===== src/rtl/pc_sequencer.sv =====
// Program-counter stage fed by SignExtender. It generates sequential fetch addresses,
// applies resolved branch targets, and holds a taken target while instruction memory stalls.
module pc_sequencer #(
    parameter int PC_WIDTH    = 64,
    parameter int INSTR_BYTES = 4
) (
    input  logic                CLK,
    input  logic                resetl,
    input  logic [PC_WIDTH-1:0] startPC,
    input  logic                fetch_ready,
    input  logic                br_valid,
    input  logic                Branch,
    input  logic                Uncondbranch,
    input  logic                Zero,
    input  logic [PC_WIDTH-1:0] issue_pc,
    input  logic [PC_WIDTH-1:0] SignExOut,
    output logic [PC_WIDTH-1:0] PC,
    output logic                fetch_req,
    output logic                redirect
);

    typedef enum logic [1:0] {
        IDLE = 2'd0,
        RUN  = 2'd1,
        PEND = 2'd2
    } state_t;

    localparam logic [PC_WIDTH-1:0] INCR = PC_WIDTH'(INSTR_BYTES);

    state_t              state;
    state_t              next_state;
    logic [PC_WIDTH-1:0] pend_pc;
    logic [PC_WIDTH-1:0] pc_next;
    logic [PC_WIDTH-1:0] pend_next;
    logic                redirect_next;
    logic                take;
    logic [PC_WIDTH-1:0] target;
    logic [PC_WIDTH-1:0] seq;

    // Unconditional wins whenever both branch controls are set.
    assign take   = br_valid & (Uncondbranch | (Branch & Zero));
    assign target = issue_pc + SignExOut;
    assign seq    = PC + INCR;

    always_ff @(posedge CLK) begin
        if (!resetl) begin
            state    <= IDLE;
            PC       <= startPC;
            pend_pc  <= '0;
            redirect <= 1'b0;
        end else begin
            state    <= next_state;
            PC       <= pc_next;
            pend_pc  <= pend_next;
            redirect <= redirect_next;
        end
    end

    always_comb begin
        next_state    = state;
        pc_next       = PC;
        pend_next     = pend_pc;
        redirect_next = 1'b0;
        case (state)
            IDLE: begin
                next_state = RUN;
            end
            RUN: begin
                if (fetch_ready) begin
                    if (take) begin
                        pc_next       = target;
                        redirect_next = 1'b1;
                    end else begin
                        pc_next = seq;
                    end
                end else if (take) begin
                    pend_next  = target;
                    next_state = PEND;
                end
            end
            // Branch info arriving here belongs to a wrong-path instruction.
            PEND: begin
                if (fetch_ready) begin
                    pc_next       = pend_pc;
                    redirect_next = 1'b1;
                    next_state    = RUN;
                end
            end
            default: begin
                next_state = IDLE;
            end
        endcase
    end

    always_comb begin
        fetch_req = 1'b0;
        case (state)
            RUN, PEND: fetch_req = 1'b1;
            default:   fetch_req = 1'b0;
        endcase
    end

endmodule


===== config.mk =====
export PLATFORM = asap7
export DESIGN_NAME = pc_sequencer
export DESIGN_NICKNAME = d
export VERILOG_FILES = /design/src/rtl/pc_sequencer.sv
export SDC_FILE = /design/constraint.sdc
export NUM_CORES = 1
export LEC_CHECK = 0
export ABC_AREA = 0
export BUFFER_PORTS_ARGS = -buffer_cell BUFx4_ASAP7_75t_R
export CAP_MARGIN = 40
export CORE_MARGIN = 3
export CORE_UTILIZATION = 58
export CORNER = WC
export CTS_CLUSTER_DIAMETER = 50
export DETAILED_ROUTE_END_ITERATION = 10
export PLACE_DENSITY = 0.91
export SETUP_SLACK_MARGIN = 20.0
export SLEW_MARGIN = 10
export SYNTH_ARGS = -nofsm -noshare
export SYNTH_HDL_FRONTEND = slang
export SYNTH_SLANG_ARGS = --single-unit
export TNS_END_PERCENT = 5

===== constraint.sdc =====
# times in ps, capacitances in fF
create_clock -name CLK -period 840 [get_ports CLK]
set_input_delay 84 -clock CLK [delete_from_list [all_inputs] [get_ports CLK]]
set_output_delay 84 -clock CLK [all_outputs]
set_load 2 [all_outputs]

==> impl_results.md, run 1 <==
- Type of origin of the critical path: register
- Port buffer count: 264
- Reg2Reg Setup Slack: 61 ps
- Row count: 67
- Internal Dissipation: 400.8 uW
- NetSw: 184.0 uW
- IO Count: 265
- RSZ-0062 raised after global routing: false
- Final Wtd Congestion: 0.6438
- Max Transition Viols Final: 0
- Synth Flop Type: DFFHQNx1
- Die H: 24.41 um
- Inserted Clock Buffers: 17
- Die area: 595.8 sq um
- Nets: 2031
- CP Capture Type: register
- Flops & latches, synth: 131
- Fmax: 1284 MHz
- CTS Root Cell: BUFx4
- Sw Share: 0.3131
- CTS H-tree lvls: 4
- Vias in the first global route: 15120
- Syn Area/Cell: 0.1184 sq um
- Post-route clock period utilization: 0.9270
- Die width: 24.41 um
- Reg2reg start: PC[16]
- Sequential-to-total area share from yosys stat: 0.1944
- Hold endpoint: PC[44]
- Routed Antenna Nets: 0
- Clock sinks: 131
- Hpwl dp: 4711 um
- Cell Pwr Density: 2609 nW/um^2
- Area of the mapped netlist: 196.5 sq um
- Syn-to-layout area delta: 14.58%
- Clock power share: 0.282
- Detailed Route Iter0 Violations: 459
- N_diodes: 0
- Worst VDD drop: 1538 uV
- DR vias/cell: 8.563
- Starting Density: 0.5917
- Synth Instances: 1660
- WL final: 5795 um
- Clock transition at the registers of the reported paths: 22 ps
- Layout cell share with drive strength beyond 1: 0.4995
- Max cap viols: 0
- Worst-Skew Late Latency: 128 ps
- DR DRC count: 0
- CP required: 956 ps
- Leak: 2.674 uW
- Final Hold Viols: 0
- Reg-to-Reg End: PC[33]
- Core area: 332.1 sq um
- Ys Warns: 1
- Worst Reg2Reg Path Length in Cells: 11
- Slew headroom: 0.1932
- # fillers: 1725
- Total gr overflow: 0
- Hold Startpoint: startPC[44]
- Total Power: 587.5 uW
- Largest net degree at the start of global routing: 78
- CP Data Arrival Time: 895 ps
- First-pass GRT wire length: 8457 um
- CTS max path bufs: 2
- Sequential group share of total power: 0.300
- Crit Path Category: reg2reg
- Status: completed
- Hold Path Stages: 3
- Routed wire per std cell: 2.930 um
- CTS tree: built
- Syn_nets: 1860
- GR Util All Layers: 0.1119
- Worst Tran Pin Value: 258.2 ps
- Worst hold path type: in2reg
- Logic pwr share: 0.418
- Synth cell types: 39
- Worst Skew: 9.564 ps
- Async SR Flop Fraction: 0
- Total negative slack: 0 ps
- Fin crit period: 778.7 ps
- DRT Pass-1 Iters: 4
- Largest fanout on the critical path: 6
- Vias: 16940
- Final setup violation count: 0
worst max-delay path by stage:
stage / from / endpoint / slack [ps] / cells after the start
after floorplan: PC[2] / PC[51] / 76 / 12
after global placement: PC[2] / PC[33] / 86 / 11
after detailed placement: PC[2] / PC[33] / 76 / 11
after CTS: PC[2] / PC[33] / 69 / 11
after global routing: PC[2] / PC[33] / 48 / 11
final: PC[16] / PC[33] / 61 / 11
critical path: stages, from the launching register on:
cell and delay, ps:
DFFHQNx1 101, OR4x1 77, OR5x1 88, OR5x1 104, BUFx2 57, OR5x1 93, OR3x1 64, XNOR2x2 50
NAND2x1 12, OA211x2 56, AO21x1 34, AO21x1 32
cell usage in the layout (no fill, tap or decap), drive strengths merged:
master and instances:
OA221 1, AO31 9, AO21 197, AO32 14
AND2 159, MAJ 52, OAI21 30, AOI21 35
NAND2 95, OA22 2, XNOR2 60, AND5 1
AOI211 6, DFFHQN 131, OR3 41, OA31 6
XOR2 97, AOI22 5, NOR2 14, AO221 82
AND3 94, OA21 52, AO22 6, NAND3 3
INV 113, AND4 25, FA 1, OR5 6
AO211 6, BUF 318, AOI221 5, OR2 47
OA222 2, NOR3 6, OA211 105, OR4 18
kinds of logic (layout without fill, tap and decap cells):
| group | after synthesis | in the layout | synth area share |
|---|---|---|---|
| AO/OA/AOI/OAI | 563 | 563 | 0.3320 |
| AND/OR/NAND/NOR | 509 | 509 | 0.2341 |
| buffers and inverters | 247 | 431 | 0.07559 |
| XOR/XNOR | 157 | 157 | 0.1282 |
| flip-flops | 131 | 131 | 0.1944 |
| adder cells (fa/ha/maj) | 53 | 53 | 0.03576 |
per-layer routing:
metal / routed length [um] / vias to the layer above / global-route usage
M1: - / 6304 / -
M2: 1845 / 8912 / 0.2394
M3: 2563 / 1491 / 0.2106
M4: 1005 / 231 / 0.05244
M5: 381 / 0 / 0.04556
M6: 0 / 0 / 0
M7: 0 / - / 0
power groups by stage:
| stage | Combinational [uW] | Sequential (uW) | Clock (uW) |
|---|---|---|---|
| 2_1_floorplan | 180 | 177 | 0 |
| 3_3_place_gp | 240 | 180 | 0 |
| 3_5_place_dp | 243 | 180 | 0 |
| 4_1_cts | 244 | 176 | 165 |
| 5_1_grt | 255 | 177 | 170 |
| 6_report | 246 | 176 | 166 |
area by class of cell:
type                            instances  area (sq um)  share of cell area
Tap cell                              134         3.907             0.01735
Inverter                              109         4.797             0.02130
Clock buffer                           28         5.468             0.02428
Multi-Input combinational cell       1282         143.5              0.6371
Clock inverter                          4        0.2916            0.001295
Timing Repair Buffer                  290         29.06              0.1290
Sequential cell                       131         38.20              0.1696
synth_stat cells (all sizes together) (2+ instances only):
master	n	share of area
AO21	197	0.088
AND2	159	0.071
BUF	138	0.051
DFFHQN	131	0.19
INV	109	0.024
OA211	105	0.062
XOR2	97	0.079
NAND2	95	0.042
AND3	94	0.042
AO221	82	0.061
XNOR2	60	0.049
MAJ	52	0.035
OA21	52	0.027
OR2	47	0.021
OR3	41	0.018
AOI21	35	0.021
OAI21	30	0.018
AND4	25	0.013
OR4	18	0.0093
AO32	14	0.0083
NOR2	14	0.0062
AO31	9	0.011
AO211	6	0.0071
AO22	6	0.0040
AOI211	6	0.0053
NOR3	6	0.0049
OA31	6	0.0067
OR5	6	0.0036
AOI221	5	0.0052
AOI22	5	0.0037
NAND3	3	0.0024
OA222	2	0.0018
OA22	2	0.0015
state kept, by name (all words and copies together) (netlist names):
signal    flops
PC           64
pend_pc      64
redirect      1
state         2
stage by stage:
step | util | cell area [sq um] | instances | hold slack [ps] | setup WS, ps
CTS | 0.6767 | 224.8 | 1972 | 0.4983 | 69.16
detailed placement | 0.6590 | 218.9 | 1938 | 96.98 | 76.15
global placement | 0.6590 | 218.9 | 1938 | 96.28 | 86.01
finish | 0.6781 | 225.2 | 1978 | 7.202 | 61.30
floorplan | - | 196.5 | 1660 | 91.07 | 76.14
global route | 0.6781 | 225.2 | 1978 | 1.487 | 47.77
timing repair:
| item | in CTS | in global routing |
|---|---|---|
| setup buffers | 0 | 0 |
| resized for setup | 0 | 0 |
| hold buffers | 2 | 6 |
| endpoints found under the hold margin | 2 | 6 |
No activity file was read; power rests on OpenSTA's default activity.
==> run 2: changes to the inputs <==
- ABC_AREA: 0 -> 1
- CORE_UTILIZATION: 58 -> 60
- PLACE_DENSITY: 0.91 -> 0.92
==> impl_results.md, run 2 <==
- Status: completed
- Syn_nets: 2377
- DR DRC count: 0
- Row count: 73
- Worst hold path type: in2reg
- Inserted Clock Buffers: 17
- Die H: 26.06 um
- Max Transition Viols Final: 0
- N_diodes: 0
- Top post-synthesis cells by area: DFFHQNx1 (16%), AOI21x1 (12%), OAI21x1 (11%)
- Core area: 394.9 sq um
- Commonest non-fill, non-tap cells in the layout: INVx1 (270), NAND2x1 (269), BUFx4 (265), AOI21x1 (240), OAI21x1 (231)
- Worst-path cell chain: INVx2 -> NOR2x1 -> INVx2 -> BUFx2 -> AND2x2 -> INVx2 -> NOR2x1 -> OR3x1 -> AO22x1
- Post-route cell area: 275.0 sq um
- Die area: 679.3 sq um
- Worst Skew: 8.186 ps
- DRT Pass-1 Iters: 4
- Total gr overflow: 0
- Type of origin of the critical path: register
- Max cap viols: 0
- Finished Layout Cells: 2572
- CP Data Arrival Time: 737 ps
- NetSw: 243.7 uW
- Flops & latches, synth: 131
- Vias: 20350
- Detailed Route Iter0 Violations: 391
- Clock transition at the registers of the reported paths: 22 ps
- Syn-to-layout area delta: 13.83%
- Slew headroom: 0.1438
- Port buffer count: 264
- Crit path largest cell delay: 107 ps
- GR Util All Layers: 0.1183
- Cell taking the most area after synthesis: DFFHQNx1
- Final Wtd Congestion: 0.6728
- CP Capture Type: register
- Async SR Flop Fraction: 0
- Clock power share: 0.260
- Total negative slack: 0 ps
- Synth cell types: 49
- First-pass GRT wire length: 10250 um
- Post-route clock period utilization: 0.7425
- Ys Warns: 1
- CP dominant cell by count: INVx2
- Starting Density: 0.6117
- Worst VDD drop: 1400 uV
- Sw Share: 0.3767
- Commonest non-fill, non-tap cell in the layout: INVx1
- Top flop regs: PC x64, pend_pc x64, state x2
- Synth top cells by count: INVx1 (275), NAND2x1 (269), AOI21x1 (240)
- Layout cell share with drive strength beyond 1: 0.2931
- CTS Root Cell: BUFx4
- CTS tree: built
- CP required: 953 ps
- DR vias/cell: 7.913
- Sequential-to-total area share from yosys stat: 0.1581
- Cell Pwr Density: 2353 nW/um^2
- Fin crit period: 623.7 ps
- Routed wire per std cell: 2.688 um
- Logic pwr share: 0.469
- Most numerous cell in the Yosys netlist: INVx1
- IO Count: 265
- WL M3: 3112 um
- Hold_buf cts: 3
- M2 WL: 2083 um
- Leak: 3.018 uW
- Die width: 26.06 um
- Largest net degree at the start of global routing: 83
- Internal Dissipation: 400.2 uW
- Hpwl dp: 5959 um
- Worst-Skew Late Latency: 125 ps
- Largest fanout on the critical path: 24
- Post CTS Setup Buffer Count: 0
- Routed Antenna Nets: 0
- Area of the mapped netlist: 241.5 sq um
- Placed inst area: 268.1 sq um
- Worst Tran Pin Value: 274.0 ps
- Core Util, Final: 0.6963
- Final setup violation count: 0
- Vias in the first global route: 18350
- Sequential group share of total power: 0.271
- Syn Area/Cell: 0.1110 sq um
- Placed cells: 2526
- RSZ-0062 raised after global routing: false
- Fmax: 1603 MHz
- Synth top area share: 0.1581
- Final Hold Viols: 0
- Nets: 2613
- CTS max path bufs: 2
- # fillers: 1917
- Synth Instances: 2177
- M4 WL post-DR: 1289 um
- Post-cts resize count: 0
- Clock sinks: 131
- Synth Flop Type: DFFHQNx1
- Slowest-stage cell, CP: INVx2
- CTS H-tree lvls: 4
- WL final: 6914 um
- Crit Path Category: reg2reg
==> run 2: layout make-up <==
class	count	area, sq um	area share
tap	146	4.257	0.01548
multi-input combinational	1672	183.7	0.6682
clock buffer	29	5.657	0.02057
sequential	131	38.20	0.1389
timing repair buffer	289	29.03	0.1056
inverter	302	13.87	0.05043
clock inverter	3	0.2187	0.0007954
==> run 2: power by group through the flow <==
stage                     registers, uW  logic, uW  clock network [uW]
after floorplan                     177        223                   0
after global placement              179        295                   0
after detailed placement            179        299                   0
after CTS                           175        300                 167
after global routing                176        315                 172
final                               175        303                 168
==> run 2: cells by family (layout without fill, tap and decap cells) <==
| logic type | Yosys count | count (layout) | share of synthesized area |
|---|---|---|---|
| buf+inv | 374 | 623 | 0.08125 |
| simple gates | 730 | 730 | 0.2873 |
| xor+xnor | 159 | 159 | 0.1058 |
| compound gates | 782 | 782 | 0.3666 |
| flops | 131 | 131 | 0.1581 |
| fa+ha+maj | 1 | 1 | 0.0008451 |
==> run 2: per-stage QoR <==
| stage | total power, uW | setup slack, ps | hold slack (ps) |
|---|---|---|---|
| after floorplan | 400.2 | 305.3 | 86.91 |
| after global placement | 474.3 | 229.8 | 90.56 |
| after detailed placement | 478.4 | 219.2 | 91.02 |
| after CTS | 642.3 | 229.5 | 0.3961 |
| after global routing | 663.2 | 204.9 | 0.1141 |
| final | 647.0 | 216.3 | 2.954 |
==> run 2: layer usage <==
layer | vias to the layer above | track usage | part of all wire
M1 | 7651 | - | -
M2 | 10610 | 0.2574 | 0.30
M3 | 1826 | 0.2251 | 0.45
M4 | 257 | 0.05256 | 0.19
M5 | 4 | 0.04292 | 0.061
M6 | 0 | 0 | 0.00087
M7 | - | 0 | 0
==> run 2: critical path, delay by kind of cell (launching register included) <==
| family | cells | cell delay, ps |
|---|---|---|
| buffers and inverters | 4 | 248 |
| DFF | 1 | 96 |
| and+or+nand+nor | 4 | 220 |
| AOI/OAI and AO/OA | 1 | 43 |
==> run 2: path summary, 6_finish.rpt <==
kind	start	end	slack [ps]	cells after the start
max	state[0]	PC[2]	216	9
min	startPC[43]	PC[43]	3	3
max reg2reg	state[0]	PC[2]	216	9
min reg2reg	pend_pc[10]	PC[10]	92	2
==> run 3: changes to the inputs <==
- ABC_AREA: 1 -> 0
- CORE_UTILIZATION: 60 -> 58
- PLACE_DENSITY: 0.92 -> 0.91
- clock period: 840 -> 625 ps (I/O delays scaled with it)
==> impl_results.md, run 3 (synthesis results as in run 1) <==
- Logic pwr share: 0.451
- Starting Density: 0.5917
- Slowest-stage cell, CP: OR5x1
- Total gr overflow: 0
- Cell Pwr Density: 3319 nW/um^2
- GR Util All Layers: 0.1153
- Final Wtd Congestion: 0.6481
- Die H: 24.41 um
- Fin crit period: 691.0 ps
- Final setup margin: -66.00 ps
- Sw Share: 0.3237
- Largest net degree at the start of global routing: 100
- Worst hold path type: in2reg
- Total negative slack: -1035 ps
- Worst Skew: 7.382 ps
- IO Count: 265
- Port buffer count: 264
- Nets: 2171
- Type of origin of the critical path: register
- N_diodes: 0
- Max Transition Viols Final: 0
- Worst Reg2Reg Path Length in Cells: 11
- Crit path largest cell delay: 91 ps
- Hold slack: 7.294 ps
- Internal Dissipation: 524.3 uW
- First-pass GRT wire length: 8756 um
- Worst-path cell chain: OR4x1 -> OR5x1 -> OR5x1 -> BUFx3 -> OR3x1 -> BUFx3 -> OR2x2 -> XNOR2x2 -> AOI22x1 -> OA211x2 -> AO221x1
- RSZ-0062 raised after global routing: true
- Core area: 332.1 sq um
- Commonest non-fill, non-tap cells in the layout: BUFx4 (265), AO21x1 (197), AND2x2 (159), BUFx2 (149), DFFHQNx1 (131)
- Final setup violation count: 31
- Vias: 17580
- CTS H-tree lvls: 4
- Worst-Skew Late Latency: 124 ps
- CP Data Arrival Time: 805 ps
- Routed wire per std cell: 2.818 um
- Routed Antenna Nets: 0
- CP Capture Type: register
- # fillers: 1671
- Failing checks: setup timing
- Syn-to-layout area delta: 19.50%
- Row count: 67
- Post-route clock period utilization: 1.106
- Vias in the first global route: 15880
- NetSw: 252.3 uW
- CP required: 739 ps
- Fmax: 1447 MHz
- DR vias/cell: 8.303
- Largest fanout on the critical path: 4
- Worst VDD drop: 1666 uV
- Commonest non-fill, non-tap cell in the layout: BUFx4
- Die area: 595.8 sq um
- CTS Root Cell: BUFx4
- WL final: 5966 um
- Leak: 2.829 uW
- CTS max path bufs: 2
- Max cap viols: 0
- Status: finished with violations
- Clock power share: 0.252
- Hpwl dp: 4848 um
- CTS tree: built
- Slew headroom: 0.3141
- Inserted Clock Buffers: 17
- Top flop regs: PC x64, pend_pc x64, state x2
- Sequential group share of total power: 0.297
- DR DRC count: 0
- Hold Path Stages: 3
- Die width: 24.41 um
- Clock transition at the registers of the reported paths: 23 ps
- Crit Path Category: reg2reg
- Final Hold Viols: 0
- Layout cell share with drive strength beyond 1: 0.5345
- Detailed Route Iter0 Violations: 487
- Clock sinks: 131
- Worst Tran Pin Value: 219.5 ps
- DRT Pass-1 Iters: 4
-- run 3: cell count changes in the layout (fill, tap and decap cells not counted), sizes merged, moves of 136 or more --
cell	previous run	this run
OAI21	231	30
AOI21	240	35
BUF	318	454
INV	305	116
NAND2	288	95
NOR2	235	14
-- run 3: power by group through the flow --
stage / registers [uW] / logic (uW) / clock network (uW)
after floorplan: 238 / 242 / 0
after global placement: 237 / 339 / 0
after detailed placement: 237 / 343 / 0
after CTS: 231 / 348 / 195
after global routing: 233 / 364 / 201
final: 232 / 351 / 196
-- run 3: worst max-delay path: cells and delay by family, from the launching register on --
kind | cells | cell delay [ps]
AO/OA/AOI/OAI | 3 | 127
XOR/XNOR | 1 | 46
AND/OR/NAND/NOR | 5 | 339
buffers and inverters | 2 | 84
flip-flops | 1 | 83
-- run 3: worst paths after layout --
check                   start  slack (ps)  endpoint
setup / recovery       PC[12]         -66    PC[40]
hold / removal     startPC[4]           7     PC[4]
setup reg to reg       PC[12]         -66    PC[40]
hold reg to reg   pend_pc[44]          97    PC[44]
-- run 3: timing repair --
action | 4_1_cts | 5_1_grt
hold buffers | 43 | 0
pin swaps | 17 | 11
endpoints found under the hold margin | 43 | 0
setup buffers | 1 | 2
setup endpoints to repair | 37 | 42
gates resized for setup | 9 | 0
-- run 3: final cells by class --
| type | instances | area (sq um) | share of cell area |
|---|---|---|---|
| clock buffer | 24 | 4.403 | 0.01875 |
| clock inverter | 7 | 0.5395 | 0.002297 |
| inverter | 109 | 4.797 | 0.02042 |
| multi-input combinational | 1282 | 143.5 | 0.6109 |
| sequential | 131 | 38.20 | 0.1626 |
| tap | 134 | 3.907 | 0.01664 |
| timing repair buffer | 430 | 39.54 | 0.1684 |
-- run 3: through the flow --
stage                     worst slack, ps  total power [uW]  cell area [sq um]  instances    util
after global placement             -54.60             575.3              226.4       2040  0.6818
after global routing               -71.72             797.8              234.9       2117  0.7072
final                              -66.00             779.4              234.9       2117  0.7072
after CTS                          -55.38             774.7              234.7       2115  0.7067
after detailed placement           -64.86             579.9              226.4       2040  0.6818
after floorplan                    -135.7             480.0              196.6       1660       -
-- run 3: routing by layer --
| layer | part of all wire | global-route usage | vias up | wire, um |
|---|---|---|---|---|
| M4 | 0.17 | 0.05843 | 225 | 1043 |
| M5 | 0.054 | 0.03695 | 2 | 325 |
| M1 | - | - | 6583 | - |
| M7 | 0 | 0 | - | 0 |
| M6 | 0 | 0 | 0 | 0 |
| M3 | 0.46 | 0.2268 | 1590 | 2728 |
| M2 | 0.31 | 0.2396 | 9177 | 1868 |
